$ cat src/rtl/hazard_ctrl_if.sv
// Signal bundle between the ID stage and the hazard sequencer.
// The master side drives ID/EX status; the slave side (hazard_ctrl) returns stall controls.
`timescale 1ns/1ps
interface hazard_ctrl_if;
  logic       id_valid;
  logic       id_rs_read;
  logic       id_rt_read;
  logic [4:0] id_rs_addr;
  logic [4:0] id_rt_addr;
  logic       id_md_op;
  logic       ex_load;
  logic [4:0] ex_write_addr;
  logic       id_branch_taken;
  logic       stall_pc;
  logic       stall_if;
  logic       stall_id;
  logic       bubble_ex;
  logic       md_go;
  logic       md_busy;
  logic       md_done;
  logic       flush_if;

  modport master (
    output id_valid, id_rs_read, id_rt_read, id_rs_addr, id_rt_addr, id_md_op,
    output ex_load, ex_write_addr, id_branch_taken,
    input  stall_pc, stall_if, stall_id, bubble_ex, md_go, md_busy, md_done, flush_if
  );

  modport slave (
    input  id_valid, id_rs_read, id_rt_read, id_rs_addr, id_rt_addr, id_md_op,
    input  ex_load, ex_write_addr, id_branch_taken,
    output stall_pc, stall_if, stall_id, bubble_ex, md_go, md_busy, md_done, flush_if
  );
endinterface

$ cat src/rtl/hazard_ctrl.sv
// ID-stage sequencer: load-use hazard stalls and multi-cycle mult/div sequencing.
// Optional branch flush of IF/ID is enabled by defining HAZARD_BRANCH_FLUSH_EN.
`timescale 1ns/1ps
module hazard_ctrl #(
  parameter int unsigned LOAD_BUBBLES = 1,
  parameter int unsigned MD_CYCLES    = 32
) (
  input logic         clk,
  input logic         rst,
  hazard_ctrl_if.slave hz
);

  // Counter must hold both MD_CYCLES-2 and LOAD_BUBBLES-2.
  localparam int unsigned CntMax = (MD_CYCLES > LOAD_BUBBLES) ? MD_CYCLES : LOAD_BUBBLES;
  localparam int unsigned CntW   = $clog2(CntMax);

  typedef enum logic [1:0] {StIdle, StLoadWait, StMdBusy} state_e;

  state_e          state_q, state_d;
  logic [CntW-1:0] cnt_q, cnt_d;
  logic            load_use;
  logic            stall, bubble, md_go, md_busy, md_done;

  always_ff @(posedge clk or posedge rst) begin
    if (rst) begin
      state_q <= StIdle;
      cnt_q   <= '0;
    end else begin
      state_q <= state_d;
      cnt_q   <= cnt_d;
    end
  end

  always_comb begin
    load_use = hz.id_valid && hz.ex_load && (hz.ex_write_addr != 5'd0) &&
               ((hz.id_rs_read && (hz.id_rs_addr == hz.ex_write_addr)) ||
                (hz.id_rt_read && (hz.id_rt_addr == hz.ex_write_addr)));
  end

  always_comb begin
    state_d = state_q;
    cnt_d   = cnt_q;
    stall   = 1'b0;
    bubble  = 1'b0;
    md_go   = 1'b0;
    md_busy = 1'b0;
    md_done = 1'b0;
    unique case (state_q)
      StIdle: begin
        if (load_use) begin
          stall  = 1'b1;
          bubble = 1'b1;
          if (LOAD_BUBBLES > 1) begin
            state_d = StLoadWait;
            cnt_d   = CntW'(LOAD_BUBBLES - 2);
          end
        end else if (hz.id_valid && hz.id_md_op) begin
          md_go   = 1'b1;
          stall   = 1'b1;
          bubble  = 1'b1;
          state_d = StMdBusy;
          cnt_d   = CntW'(MD_CYCLES - 2);
        end
      end
      StLoadWait: begin
        stall  = 1'b1;
        bubble = 1'b1;
        if (cnt_q == '0) begin
          state_d = StIdle;
        end else begin
          cnt_d = cnt_q - CntW'(1);
        end
      end
      StMdBusy: begin
        md_busy = 1'b1;
        if (cnt_q != '0) begin
          stall  = 1'b1;
          bubble = 1'b1;
          cnt_d  = cnt_q - CntW'(1);
        end else begin
          // Result ready: release ID so the mult/div instruction advances.
          md_done = 1'b1;
          state_d = StIdle;
        end
      end
      default: begin
        state_d = StIdle;
        cnt_d   = '0;
      end
    endcase
  end

  // Outputs are forced low while reset is held, even if ID still presents work.
  always_comb begin
    hz.stall_pc  = stall & ~rst;
    hz.stall_if  = stall & ~rst;
    hz.stall_id  = stall & ~rst;
    hz.bubble_ex = bubble & ~rst;
    hz.md_go     = md_go & ~rst;
    hz.md_busy   = md_busy & ~rst;
    hz.md_done   = md_done & ~rst;
  end

`ifdef HAZARD_BRANCH_FLUSH_EN
  // A stalled branch re-resolves once operands are valid, so no flush yet.
  always_comb begin
    hz.flush_if = hz.id_branch_taken & ~(stall & ~rst) & ~rst;
  end
`else
  logic unused_branch_taken;
  always_comb begin
    unused_branch_taken = hz.id_branch_taken;
    hz.flush_if         = 1'b0;
  end
`endif

endmodule
$ cat src/flat_wrapper.sv
// flat-port wrapper written by rule: the top's interface ports become plain ports
module hazard_ctrl_flat 
#(
  parameter int unsigned LOAD_BUBBLES = 1,
  parameter int unsigned MD_CYCLES    = 32
)
  (clk, rst, hz_id_valid, hz_id_rs_read, hz_id_rt_read, hz_id_rs_addr, hz_id_rt_addr, hz_id_md_op, hz_ex_load, hz_ex_write_addr, hz_id_branch_taken, hz_stall_pc, hz_stall_if, hz_stall_id, hz_bubble_ex, hz_md_go, hz_md_busy, hz_md_done, hz_flush_if);
  hazard_ctrl_if hz_i ();
  input logic clk;
  input logic rst;
  input wire logic [$bits(hz_i.id_valid)-1:0] hz_id_valid;
  input wire logic [$bits(hz_i.id_rs_read)-1:0] hz_id_rs_read;
  input wire logic [$bits(hz_i.id_rt_read)-1:0] hz_id_rt_read;
  input wire logic [$bits(hz_i.id_rs_addr)-1:0] hz_id_rs_addr;
  input wire logic [$bits(hz_i.id_rt_addr)-1:0] hz_id_rt_addr;
  input wire logic [$bits(hz_i.id_md_op)-1:0] hz_id_md_op;
  input wire logic [$bits(hz_i.ex_load)-1:0] hz_ex_load;
  input wire logic [$bits(hz_i.ex_write_addr)-1:0] hz_ex_write_addr;
  input wire logic [$bits(hz_i.id_branch_taken)-1:0] hz_id_branch_taken;
  output wire logic [$bits(hz_i.stall_pc)-1:0] hz_stall_pc;
  output wire logic [$bits(hz_i.stall_if)-1:0] hz_stall_if;
  output wire logic [$bits(hz_i.stall_id)-1:0] hz_stall_id;
  output wire logic [$bits(hz_i.bubble_ex)-1:0] hz_bubble_ex;
  output wire logic [$bits(hz_i.md_go)-1:0] hz_md_go;
  output wire logic [$bits(hz_i.md_busy)-1:0] hz_md_busy;
  output wire logic [$bits(hz_i.md_done)-1:0] hz_md_done;
  output wire logic [$bits(hz_i.flush_if)-1:0] hz_flush_if;
  assign hz_i.id_valid = hz_id_valid;
  assign hz_i.id_rs_read = hz_id_rs_read;
  assign hz_i.id_rt_read = hz_id_rt_read;
  assign hz_i.id_rs_addr = hz_id_rs_addr;
  assign hz_i.id_rt_addr = hz_id_rt_addr;
  assign hz_i.id_md_op = hz_id_md_op;
  assign hz_i.ex_load = hz_ex_load;
  assign hz_i.ex_write_addr = hz_ex_write_addr;
  assign hz_i.id_branch_taken = hz_id_branch_taken;
  assign hz_stall_pc = hz_i.stall_pc;
  assign hz_stall_if = hz_i.stall_if;
  assign hz_stall_id = hz_i.stall_id;
  assign hz_bubble_ex = hz_i.bubble_ex;
  assign hz_md_go = hz_i.md_go;
  assign hz_md_busy = hz_i.md_busy;
  assign hz_md_done = hz_i.md_done;
  assign hz_flush_if = hz_i.flush_if;
  hazard_ctrl #(.LOAD_BUBBLES(LOAD_BUBBLES), .MD_CYCLES(MD_CYCLES)) u_core (.clk(clk), .rst(rst), .hz(hz_i));
endmodule
$ cat config.mk
export PLATFORM = asap7
export DESIGN_NAME = hazard_ctrl_flat
export DESIGN_NICKNAME = d
export VERILOG_FILES = /design/src/rtl/hazard_ctrl_if.sv /design/src/rtl/hazard_ctrl.sv /design/src/flat_wrapper.sv
export SDC_FILE = /design/constraint.sdc
export NUM_CORES = 1
export LEC_CHECK = 0
export BUFFER_PORTS_ARGS = -buffer_cell BUFx2_ASAP7_75t_R
export CORE_AREA = 1.5 1.5 6.1 6.3
export CORNER = BC
export CTS_CLUSTER_DIAMETER = 8
export DETAILED_ROUTE_END_ITERATION = 8
export DIE_AREA = 0 0 7.6 7.8
export GPL_TIMING_DRIVEN = 1
export MAX_ROUTING_LAYER = M5
export PLACE_DENSITY_LB_ADDON = 0.1
export SYNTH_ARGS = -nofsm -noshare
export SYNTH_HDL_FRONTEND = slang
export SYNTH_SLANG_ARGS = --single-unit
$ cat constraint.sdc
# times in ps, capacitances in fF
create_clock -name clk -period 550 [get_ports clk]
set_clock_uncertainty 20 [all_clocks]
set_input_delay 82.5 -clock clk [delete_from_list [all_inputs] [get_ports clk]]
set_output_delay 82.5 -clock clk [all_outputs]
set_load 2 [all_outputs]
# Yosys cells after proc, flatten, opt, wreduce, memory -nomap -nowiden
# Index checks and enable logic that the tools add are counted.
# op_classes
bitwise_logic	5
mul	0
shifts	0
div_mod_pow	0
n_eq_ne	10
reduce_logical	13
mux	19
add_sub_neg	1
order_cmp	0
# ops
op	n
$mux 5	4
$pmux 5 s3	1
$eq 5x5->1	2
$reduce_bool 5->1	2
$mux 1	8
$mux 2	4
$reduce_and 4->1	2
$logic_and 1x1->1	6
$ne 2x1->1 const B	3
$ne 2x2->1 const B	3
$pmux 2 s3	1
$logic_not 5->1	1
$sub 5x1->5 const B	1
$and 1x1->1	4
$pmux 1 s3	1
$eq 2x1->1 const B	1
$eq 2x2->1 const B	1
$logic_not 2->1	1
$logic_or 1x1->1	1
$not 1->1	1
# totals
memories	0
romBits	0
input_bits	23
mem_bits_rw	0
output_inout_bits	8
reg_bits	7
word_cells	50
latchBits	0

# Longest topological paths before layout
# Gate-level depths: netlist of run 1.
# depth
word_depth	7
depth_mapped	6
ltp_nobuf	4

# Least setup slack after synthesis of run 1
# OpenSTA, ideal clock, no wires.
# synth_path
path_kind	input -> output
startpoint	in hz_ex_write_addr[4]
endpoint	out hz_stall_id
arrival_ps	187.5
n_path_buf	1
required_ps	447.5
cell_stages	5
slack_ps	260.0
path_cell_list	XNOR2x2 AND4x1 AOI22x1 OAI22x1 BUFx2
# synth_via
elab_chain_len	7
word_cells_on_any_way	11
classes_between	2 x eq/ne; 2 x mux; 1 x bitwise; 6 x reduce/logical
# synth_rtl
element	line	source
from (decl)	flat_wrapper.sv:18	input wire logic [$bits(hz_i.ex_write_addr)-1:0] hz_ex_write_addr;
$eq 5x5->1 (on tied branches)	hazard_ctrl.sv:36, hazard_ctrl.sv:37	
$logic_and 1x1->1 (on tied branches)	hazard_ctrl.sv:36, hazard_ctrl.sv:37	
$logic_or 1x1->1	hazard_ctrl.sv:36	((hz.id_rs_read && (hz.id_rs_addr == hz.ex_write_addr)) ||
$logic_and 1x1->1 (*)	hazard_ctrl.sv:35	load_use = hz.id_valid && hz.ex_load && (hz.ex_write_addr != 5'd0) &&
$mux 1 (*)	n/a	
$pmux 1 s3 (*)	n/a	
$and 1x1->1 (*)	n/a	
to (decl)	flat_wrapper.sv:22	output wire logic [$bits(hz_i.stall_id)-1:0] hz_stall_id;
# Mark *: on every way between the ends. The rest lies on a longest branch, timed or not.

# Worst setup path after layout of run 1
# layout_path
startpoint	in hz_ex_write_addr[4]
endpoint	out hz_md_go
# layout_via
elab_chain_len	7
word_cells_on_any_way	11
classes_between	2 x eq/ne; 2 x mux; 1 x bitwise; 6 x reduce/logical
# layout_rtl
element	line	source
$eq 5x5->1 (on tied branches)	hazard_ctrl.sv:36, hazard_ctrl.sv:37	
$logic_and 1x1->1 (on tied branches)	hazard_ctrl.sv:36, hazard_ctrl.sv:37	
$logic_or 1x1->1	hazard_ctrl.sv:36	
$logic_and 1x1->1 (*)	hazard_ctrl.sv:35	
$mux 1 (*)	hazard_ctrl.sv:50	if (load_use) begin
$mux 1 (*)	hazard_ctrl.sv:48	unique case (state_q)
$and 1x1->1 (*)	hazard_ctrl.sv:99	hz.md_go = md_go & ~rst;
to (decl)	flat_wrapper.sv:24	output wire logic [$bits(hz_i.md_go)-1:0] hz_md_go;
# Marked as above.

==> impl_metrics.sql, run 1 <==
INSERT INTO impl_metrics (metric_group, metric, value, unit) VALUES
('run_status', 'run_status', 'completed', ''),
('clocking', 'ctsResizeCount', '0', ''),
('timing', 'unrepaired_setup_endpoints_after_global_routing', 'false', ''),
('worst_setup_path', 'reg2reg_to', 'u_core.cnt_q[2]$_DFFE_PP0P_', ''),
('clocking', 'cts_root_buffer', 'BUFx2_ASAP7_75t_R', ''),
('pwr', 'cellInternalPower', '0.0000910', 'W'),
('pwr', 'switching_share', '0.386', ''),
('pwr', 'power.net_switching', '0.0000573', 'W'),
('place', 'dpl.hpwl', '176', 'um'),
('worst_setup_path', 'cp-endpoint', 'hz_md_go', ''),
('worst_setup_path', 'crit_buf_inv', '2', ''),
('floorplan', 'boundaryPins', '31', ''),
('worst_setup_path', 'worst_flop_to_flop_path_startpoint', 'u_core.cnt_q[0]$_DFFE_PP0P_', ''),
('timing', 'max_freq', '3.19', 'GHz'),
('worst_setup_path', 'critical_path_required', '448', 'ps'),
('synth', 'netlist_top_cells_count', 'XNOR2x2_ASAP7_75t_R, NAND2x1_ASAP7_75t_R, DFFASRHQNx1_ASAP7_75t_R, OA21x2_ASAP7_75t_R', ''),
('layout', 'layout-area-overhead-vs-synth', '27.7', '%'),
('routing', 'avg_wl_per_cell', '1.46', 'um'),
('floorplan', 'core_area', '20.8', 'um^2'),
('timing', 'hold_violations', '0', ''),
('worst_setup_path', 'timing.critical_path.fanout_max', '8', ''),
('pwr', 'max_rail_drop_vdd', '4.88', 'mV'),
('grt', 'grt_first_pass_wirelength', '335', 'um'),
('routing', 'post-route-drc-count', '0', ''),
('synth', 'syn-mean-instance-area', '0.130', 'um^2'),
('synth', 'ys_ff_latch', '6', ''),
('grt', 'globalRoute.totalOverflow', '0', ''),
('floorplan', 'die_w', '7.60', 'um'),
('synth', 'postSynthCellCount', '76', ''),
('place', 'port-buffer-count', '28', ''),
('pwr', 'share_seq_of_total_power', '0.321', ''),
('synth', 'netlist_area', '9.86', 'um^2'),
('pwr', 'share_clk_of_total_power', '0.088', ''),
('pwr', 'cellLeakagePower', '7.59', 'nW'),
('worst_setup_path', 'critical_path.startpoint', 'hz_ex_write_addr[4]', ''),
('layout', 'n_antenna_cell', '0', ''),
('worst_setup_path', 'critical_path.cell_chain', 'BUFx2, XNOR2x2, AND4x1, AOI22x1, OA211x2, BUFx2', ''),
('synth', 'synth_async_sr_flop_share', '1.00', ''),
('layout', 'drive_above_1_share', '0.587', ''),
('grt', 'grt_pass1_vias', '848', ''),
('clocking', 'post_cts.repair.setup_buffers', '0', ''),
('synth', 'synth.area.top_cells', 'DFFASRHQNx1_ASAP7_75t_R, XNOR2x2_ASAP7_75t_R, NAND2x1_ASAP7_75t_R', ''),
('layout', 'final_nets', '129', ''),
('clocking', 'worst_setup_hold_path_clk_slew', '10', 'ps'),
('clocking', 'numClockSinks', '6', ''),
('routing', 'antenna_violating_nets_post_route', '0', ''),
('synth', 'yosys.area.top_type_share', '0.231', ''),
('timing', 'finalMaxSlewViolations', '0', ''),
('layout', 'final_cells', '138', ''),
('pwr', 'cellPowerDensity', '11800', 'nW/um^2'),
('min_path', 'hold_class', 'reg -> reg', ''),
('worst_setup_path', 'crit_type', 'in -> out', ''),
('routing', 'routed_via_density', '5.55', ''),
('routing', 'drt_first_iter_violations', '27', ''),
('clocking', 'holdBufCountCts', '0', ''),
('floorplan', 'floorplan.initialDensity', '0.473', ''),
('clocking', 'cts_inserted_buffers', '3', ''),
('place', 'finalWeightedCongestion', '0.543', ''),
('worst_setup_path', 'logic_depth_of_the_worst_register_to_register_path', '4', ''),
('synth', 'synthDominantAreaCellType', 'DFFASRHQNx1_ASAP7_75t_R', ''),
('place', 'placed_cells_incl_taps', '135', ''),
('routing', 'detailroute.via_count', '766', ''),
('timing', 'slew_headroom', '0.814', ''),
('timing', 'final.period_utilization', '0.569', ''),
('worst_setup_path', 'cp_num_cells', '6', ''),
('worst_setup_path', 'setup.reg_to_reg.worst_slack', '356', 'ps'),
('worst_setup_path', 'critical_path_arrival', '211', 'ps'),
('grt', 'pin_count_of_the_biggest_net_entering_global_routing', '10', ''),
('floorplan', 'dieArea', '59.3', 'um^2'),
('synth', 'synth_most_common_cell', 'XNOR2x2_ASAP7_75t_R', ''),
('clocking', 'clock_tree.buffer_depth', '2', '');
[worst min path at each step]
stage	cells past startpoint	slack, ps	end	startpoint
floorplan	2	37	u_core.cnt_q[3]$_DFFE_PP0P_	u_core.cnt_q[3]$_DFFE_PP0P_
global placement	2	40	u_core.cnt_q[3]$_DFFE_PP0P_	u_core.cnt_q[3]$_DFFE_PP0P_
detailed placement	2	41	u_core.cnt_q[3]$_DFFE_PP0P_	u_core.cnt_q[3]$_DFFE_PP0P_
CTS	2	41	u_core.cnt_q[3]$_DFFE_PP0P_	u_core.cnt_q[3]$_DFFE_PP0P_
global route	2	43	u_core.cnt_q[3]$_DFFE_PP0P_	u_core.cnt_q[3]$_DFFE_PP0P_
finish	2	41	u_core.cnt_q[3]$_DFFE_PP0P_	u_core.cnt_q[3]$_DFFE_PP0P_
[tightest hold or removal path, delay by kind of cell (launching register included)]
kind | cells | cell delay, ps
and+or+nand+nor | 1 | 8
DFF | 1 | 49
AOI/OAI and AO/OA | 1 | 16
[flip-flops by register name (all words and copies together) (netlist names)]
register	count
u_core.cnt_q	5
u_core.state_q	1
[power groups by stage]
stage / registers, W / clock network, W / logic (W)
2_1_floorplan: 0.0000372 / 0 / 0.0000941
3_3_place_gp: 0.0000477 / 0 / 0.0000868
3_5_place_dp: 0.0000480 / 0 / 0.0000881
4_1_cts: 0.0000477 / 0.0000131 / 0.0000884
5_1_grt: 0.0000490 / 0.0000138 / 0.0000913
6_report: 0.0000476 / 0.0000131 / 0.0000877
[cell type report]
class,count,area [um^2]
Tie cell,7,0.306
Inverter,5,0.219
Clock buffer,3,0.219
Fill cell,140,8.24
Multi-Input combinational cell,55,6.53
Timing Repair Buffer,28,2.04
Tap cell,34,0.991
Sequential cell,6,2.27
[cells in the final DEF (no fill, tap or decap)]
cell / instances
BUFx2_ASAP7_75t_R: 31
OR3x1_ASAP7_75t_R: 2
AND2x2_ASAP7_75t_R: 5
AND5x1_ASAP7_75t_R: 1
NAND2x1_ASAP7_75t_R: 7
NAND3x1_ASAP7_75t_R: 2
NOR2x1_ASAP7_75t_R: 1
AO21x1_ASAP7_75t_R: 1
OAI21x1_ASAP7_75t_R: 1
AND4x2_ASAP7_75t_R: 1
AOI21x1_ASAP7_75t_R: 2
INVx1_ASAP7_75t_R: 5
OA21x2_ASAP7_75t_R: 6
TIELOx1_ASAP7_75t_R: 1
OR3x4_ASAP7_75t_R: 1
OA211x2_ASAP7_75t_R: 4
OR5x1_ASAP7_75t_R: 1
AOI22x1_ASAP7_75t_R: 2
AND4x1_ASAP7_75t_R: 2
XOR2x2_ASAP7_75t_R: 2
DFFASRHQNx1_ASAP7_75t_R: 6
AND3x1_ASAP7_75t_R: 2
OAI22x1_ASAP7_75t_R: 1
XNOR2x2_ASAP7_75t_R: 11
TIEHIx1_ASAP7_75t_R: 6
[stage by stage]
stage / setup WS, ps / area (um^2) / util / hold WS, ps / total power, W
final: 237 / 12.6 / 0.604 / 41.2 / 0.000148
after global routing: 232 / 12.6 / 0.604 / 43.1 / 0.000154
after CTS: 238 / 12.6 / 0.604 / 41.2 / 0.000149
after detailed placement: 238 / 12.4 / 0.594 / 41.0 / 0.000136
after global placement: 237 / 12.4 / 0.594 / 40.2 / 0.000135
after floorplan: 260 / 10.1 / - / 37.4 / 0.000131
[kinds of logic (layout without fill, tap and decap cells)]
family                 count (synthesis)  in the layout  synth area share
buffers and inverters                 13             36            0.0976
XOR/XNOR                              13             13             0.212
AND/OR/NAND/NOR                       25             25             0.253
flip-flops                             6              6             0.231
AO/OA/AOI/OAI                         17             17             0.198
other                                  2              7           0.00888
[layer usage]
metal / vias up / GRT usage / routed length (um)
M5: 0 / 0.0290 / 18
M7: - / - / 0
M6: 0 / - / 0
M4: 19 / 0.0138 / 11
M1: 305 / - / -
M2: 403 / 0.0878 / 74
M3: 39 / 0.0865 / 98
No activity file was read; power rests on OpenSTA's default activity.
==> run 2: changes to the inputs <==
Settings changed: ABC_AREA from default to 1, CORE_AREA 1.5 1.5 6.1 6.3 to 1.5 1.5 6.3 6.5, DIE_AREA 0 0 7.6 7.8 to 0 0 7.8 8.
Clock period 550 ps to 300 ps, I/O delays scaled along.
==> impl_metrics.sql, run 2 <==
INSERT INTO impl_metrics (metric_group, metric, value, unit) VALUES
('run_status', 'run_status', 'completed', ''),
('pwr', 'power.net_switching', '0.000106', 'W'),
('grt', 'globalRoute.totalOverflow', '0', ''),
('layout', 'layout_commonest_cell', 'BUFx2_ASAP7_75t_R', ''),
('worst_setup_path', 'critical_path_arrival', '177', 'ps'),
('layout', 'drive_above_1_share', '0.453', ''),
('layout', 'regMostFlops', 'u_core.cnt_q', ''),
('clocking', 'cts_tree', 'built', ''),
('timing', 'final.period_utilization', '0.806', ''),
('pwr', 'share_clk_of_total_power', '0.096', ''),
('synth', 'synth-seq-area-share', '0.211', ''),
('grt', 'grt_pass1_vias', '781', ''),
('routing', 'drt_first_iter_violations', '0', ''),
('synth', 'synthDominantAreaCellType', 'DFFASRHQNx1_ASAP7_75t_R', ''),
('layout', 'largest_register_ff_count', '5', ''),
('worst_setup_path', 'critical_path_required', '235', 'ps'),
('worst_setup_path', 'logic_depth_of_the_worst_register_to_register_path', '7', ''),
('min_path', 'hold_class', 'in -> async', ''),
('clocking', 'ctsResizeCount', '0', ''),
('clocking', 'htree_num_levels', '1', ''),
('timing', 'hold_slack', '8.74', 'ps'),
('synth', 'syn-mean-instance-area', '0.127', 'um^2'),
('worst_setup_path', 'critPathMostFrequentCell', 'BUFx2_ASAP7_75t_R', ''),
('synth', 'synth_most_common_cell', 'NOR2x1_ASAP7_75t_R', ''),
('grt', 'globalRouteTotalUtil', '0.0504', ''),
('timing', 'aggregate_negative_setup_slack', '0', 'ps'),
('pwr', 'cellPowerDensity', '17400', 'nW/um^2'),
('synth', 'ys_ff_latch', '6', ''),
('worst_setup_path', 'worst_setup_path_start_kind', 'input port', ''),
('floorplan', 'die_w', '7.80', 'um'),
('pwr', 'design_power_total', '0.000244', 'W'),
('routing', 'antenna_violating_nets_post_route', '0', ''),
('synth', 'synth-main-ff-cell', 'DFFASRHQNx1_ASAP7_75t_R', ''),
('synth', 'yosysWarningCount', '1', ''),
('floorplan', 'die-height', '8', 'um'),
('timing', 'unrepaired_setup_endpoints_after_global_routing', 'false', ''),
('routing', 'drt-pass1-iter-count', '1', ''),
('worst_setup_path', 'path_delay_family', 'compound AO/OA/AOI/OAI gates', ''),
('place', 'finalWeightedCongestion', '0.507', ''),
('synth', 'synth_async_sr_flop_share', '1.00', ''),
('worst_setup_path', 'worst_flop_to_flop_path_startpoint', 'u_core.cnt_q[2]$_DFFE_PP0P_', ''),
('timing', 'slew_at_the_pin_with_the_worst_max_slew_slack', '46.1', 'ps'),
('place', 'port-buffer-count', '28', ''),
('layout', 'final_cells', '153', ''),
('routing', 'avg_wl_per_cell', '1.26', 'um'),
('clocking', 'holdBufCountCts', '0', ''),
('clocking', 'post_cts.repair.setup_buffers', '0', ''),
('pwr', 'switching_share', '0.433', ''),
('place', 'preCtsSetupSlack', '58.0', 'ps'),
('worst_setup_path', 'worst_path_max_delay_cell', 'XNOR2x2_ASAP7_75t_R', ''),
('clocking', 'cts_root_buffer', 'BUFx2_ASAP7_75t_R', ''),
('place', 'dpl.hpwl', '178', 'um'),
('clocking', 'numClockSinks', '6', ''),
('worst_setup_path', 'timing.critical_path.fanout_max', '4', ''),
('timing', 'max_freq', '4.14', 'GHz'),
('floorplan', 'floorplan.initialDensity', '0.468', ''),
('synth', 'synth.area.top_cells', 'DFFASRHQNx1_ASAP7_75t_R, XNOR2x1_ASAP7_75t_R, NOR2x1_ASAP7_75t_R', ''),
('worst_setup_path', 'setup.reg_to_reg.worst_slack', '105', 'ps'),
('pwr', 'share_seq_of_total_power', '0.292', ''),
('layout', 'regArea', '2.27', 'um^2'),
('layout', 'n_antenna_cell', '0', ''),
('layout', 'largestRegisters', 'u_core.cnt_q (5), u_core.state_q (1)', ''),
('pwr', 'pwr-share-comb', '0.612', ''),
('floorplan', 'num_rows', '18', ''),
('place', 'placed_cells_incl_taps', '150', ''),
('layout', 'layout-area-overhead-vs-synth', '30.0', '%'),
('grt', 'pin_count_of_the_biggest_net_entering_global_routing', '9', ''),
('routing', 'routed_wl', '193', 'um'),
('run', 'cap_viol_max_count', '0', ''),
('floorplan', 'boundaryPins', '31', ''),
('timing', 'hold_violations', '0', ''),
('timing', 'finalMaxSlewViolations', '0', ''),
('timing', 'slew_headroom', '0.856', ''),
('worst_setup_path', 'crit_buf_inv', '2', ''),
('layout', 'area_of_combinational_cells_with_multiple_inputs', '7.71', 'um^2'),
('synth', 'yosys.area.top_type_share', '0.211', ''),
('synth', 'postSynthCellCount', '85', ''),
('worst_setup_path', 'crit_type', 'in -> out', ''),
('pwr', 'cellLeakagePower', '8.02', 'nW'),
('synth', 'netlist_area', '10.8', 'um^2'),
('worst_setup_path', 'critPathCaptureType', 'primary output', ''),
('synth', 'ys_types', '24', ''),
('synth', 'netlist_top_cells_count', 'NOR2x1_ASAP7_75t_R, NAND2x1_ASAP7_75t_R, INVx1_ASAP7_75t_R', ''),
('layout', 'num-fill-cells', '143', ''),
('layout', 'layout.cells.most_common_list', 'BUFx2_ASAP7_75t_R, NOR2x1_ASAP7_75t_R, NAND2x1_ASAP7_75t_R, INVx1_ASAP7_75t_R', ''),
('floorplan', 'dieArea', '62.4', 'um^2'),
('routing', 'post-route-drc-count', '0', ''),
('floorplan', 'core_area', '23.1', 'um^2'),
('worst_setup_path', 'critical_path.cell_chain', 'BUFx2, XNOR2x2, NAND2x1, NOR3x1, OAI21x1, NOR2x1, OA21x2, BUFx2', ''),
('clocking', 'cts_inserted_buffers', '3', ''),
('pwr', 'cellInternalPower', '0.000139', 'W'),
('grt', 'grt_first_pass_wirelength', '315', 'um'),
('clocking', 'clock_latency', '26', 'ps'),
('layout', 'final_nets', '142', ''),
('worst_setup_path', 'critical-path-max-stage-delay', '27', 'ps'),
('timing', 'setup_slack', '58.2', 'ps'),
('routing', 'detailroute.via_count', '757', ''),
('timing', 'finalSetupViolCount', '0', ''),
('worst_setup_path', 'reg2reg_to', 'u_core.cnt_q[0]$_DFFE_PP0P_', ''),
('clocking', 'clock_tree.buffer_depth', '2', ''),
('pwr', 'max_rail_drop_vdd', '8.59', 'mV'),
('clocking', 'worst_setup_hold_path_clk_slew', '9', 'ps'),
('routing', 'routed_via_density', '4.95', ''),
('timing', 'fin_crit', '242', 'ps');
==> run 2: kinds of logic after synthesis <==
family                    synth area share
other                              0.00810
and+or+nand+nor                      0.352
AOI/OAI and AO/OA                    0.131
xor gates and xnor gates             0.231
buffers and inverters               0.0675
DFF                                  0.211
==> run 2: final cells by class <==
cell class	instances	share of cell area
clock buffers	3	0.0156
inverters	8	0.0249
multi-input cells	64	0.549
flip-flops and latches	6	0.162
well taps	36	0.0748
tie cells	7	0.0218
repair buffers	29	0.152
==> run 2: how the worst max path moves through the flow <==
stage                     cells past startpoint                 from            to
after global routing                          8  hz_ex_write_addr[1]  hz_bubble_ex
final                                         8  hz_ex_write_addr[1]  hz_bubble_ex
after floorplan                               7     hz_id_rt_addr[2]   hz_stall_id
after global placement                        8  hz_ex_write_addr[1]   hz_stall_id
after detailed placement                      8  hz_ex_write_addr[1]  hz_bubble_ex
after CTS                                     8  hz_ex_write_addr[1]  hz_bubble_ex
==> run 2: metrics by stage <==
stage | util | cell area [um^2]
5_1_grt | 0.608 | 14.0
4_1_cts | 0.608 | 14.0
2_1_floorplan | - | 11.0
3_3_place_gp | 0.598 | 13.8
6_report | 0.608 | 14.0
3_5_place_dp | 0.598 | 13.8
==> run 2: metal layers <==
layer,global-route usage,vias to the layer above,routed length [um]
M7,-,-,0
M6,-,0,0
M5,0.0271,0,16
M4,0.0121,16,11
M3,0.0662,39,82
M2,0.0863,392,83
M1,-,310,-
==> run 2: power by group through the flow <==
stage                     sequential, W  clock [W]  combinational [W]
final                         0.0000713  0.0000235           0.000149
after global routing          0.0000723  0.0000249           0.000157
after CTS                     0.0000716  0.0000239           0.000151
after detailed placement      0.0000720          0           0.000150
after global placement        0.0000719          0           0.000148
after floorplan               0.0000701          0           0.000128
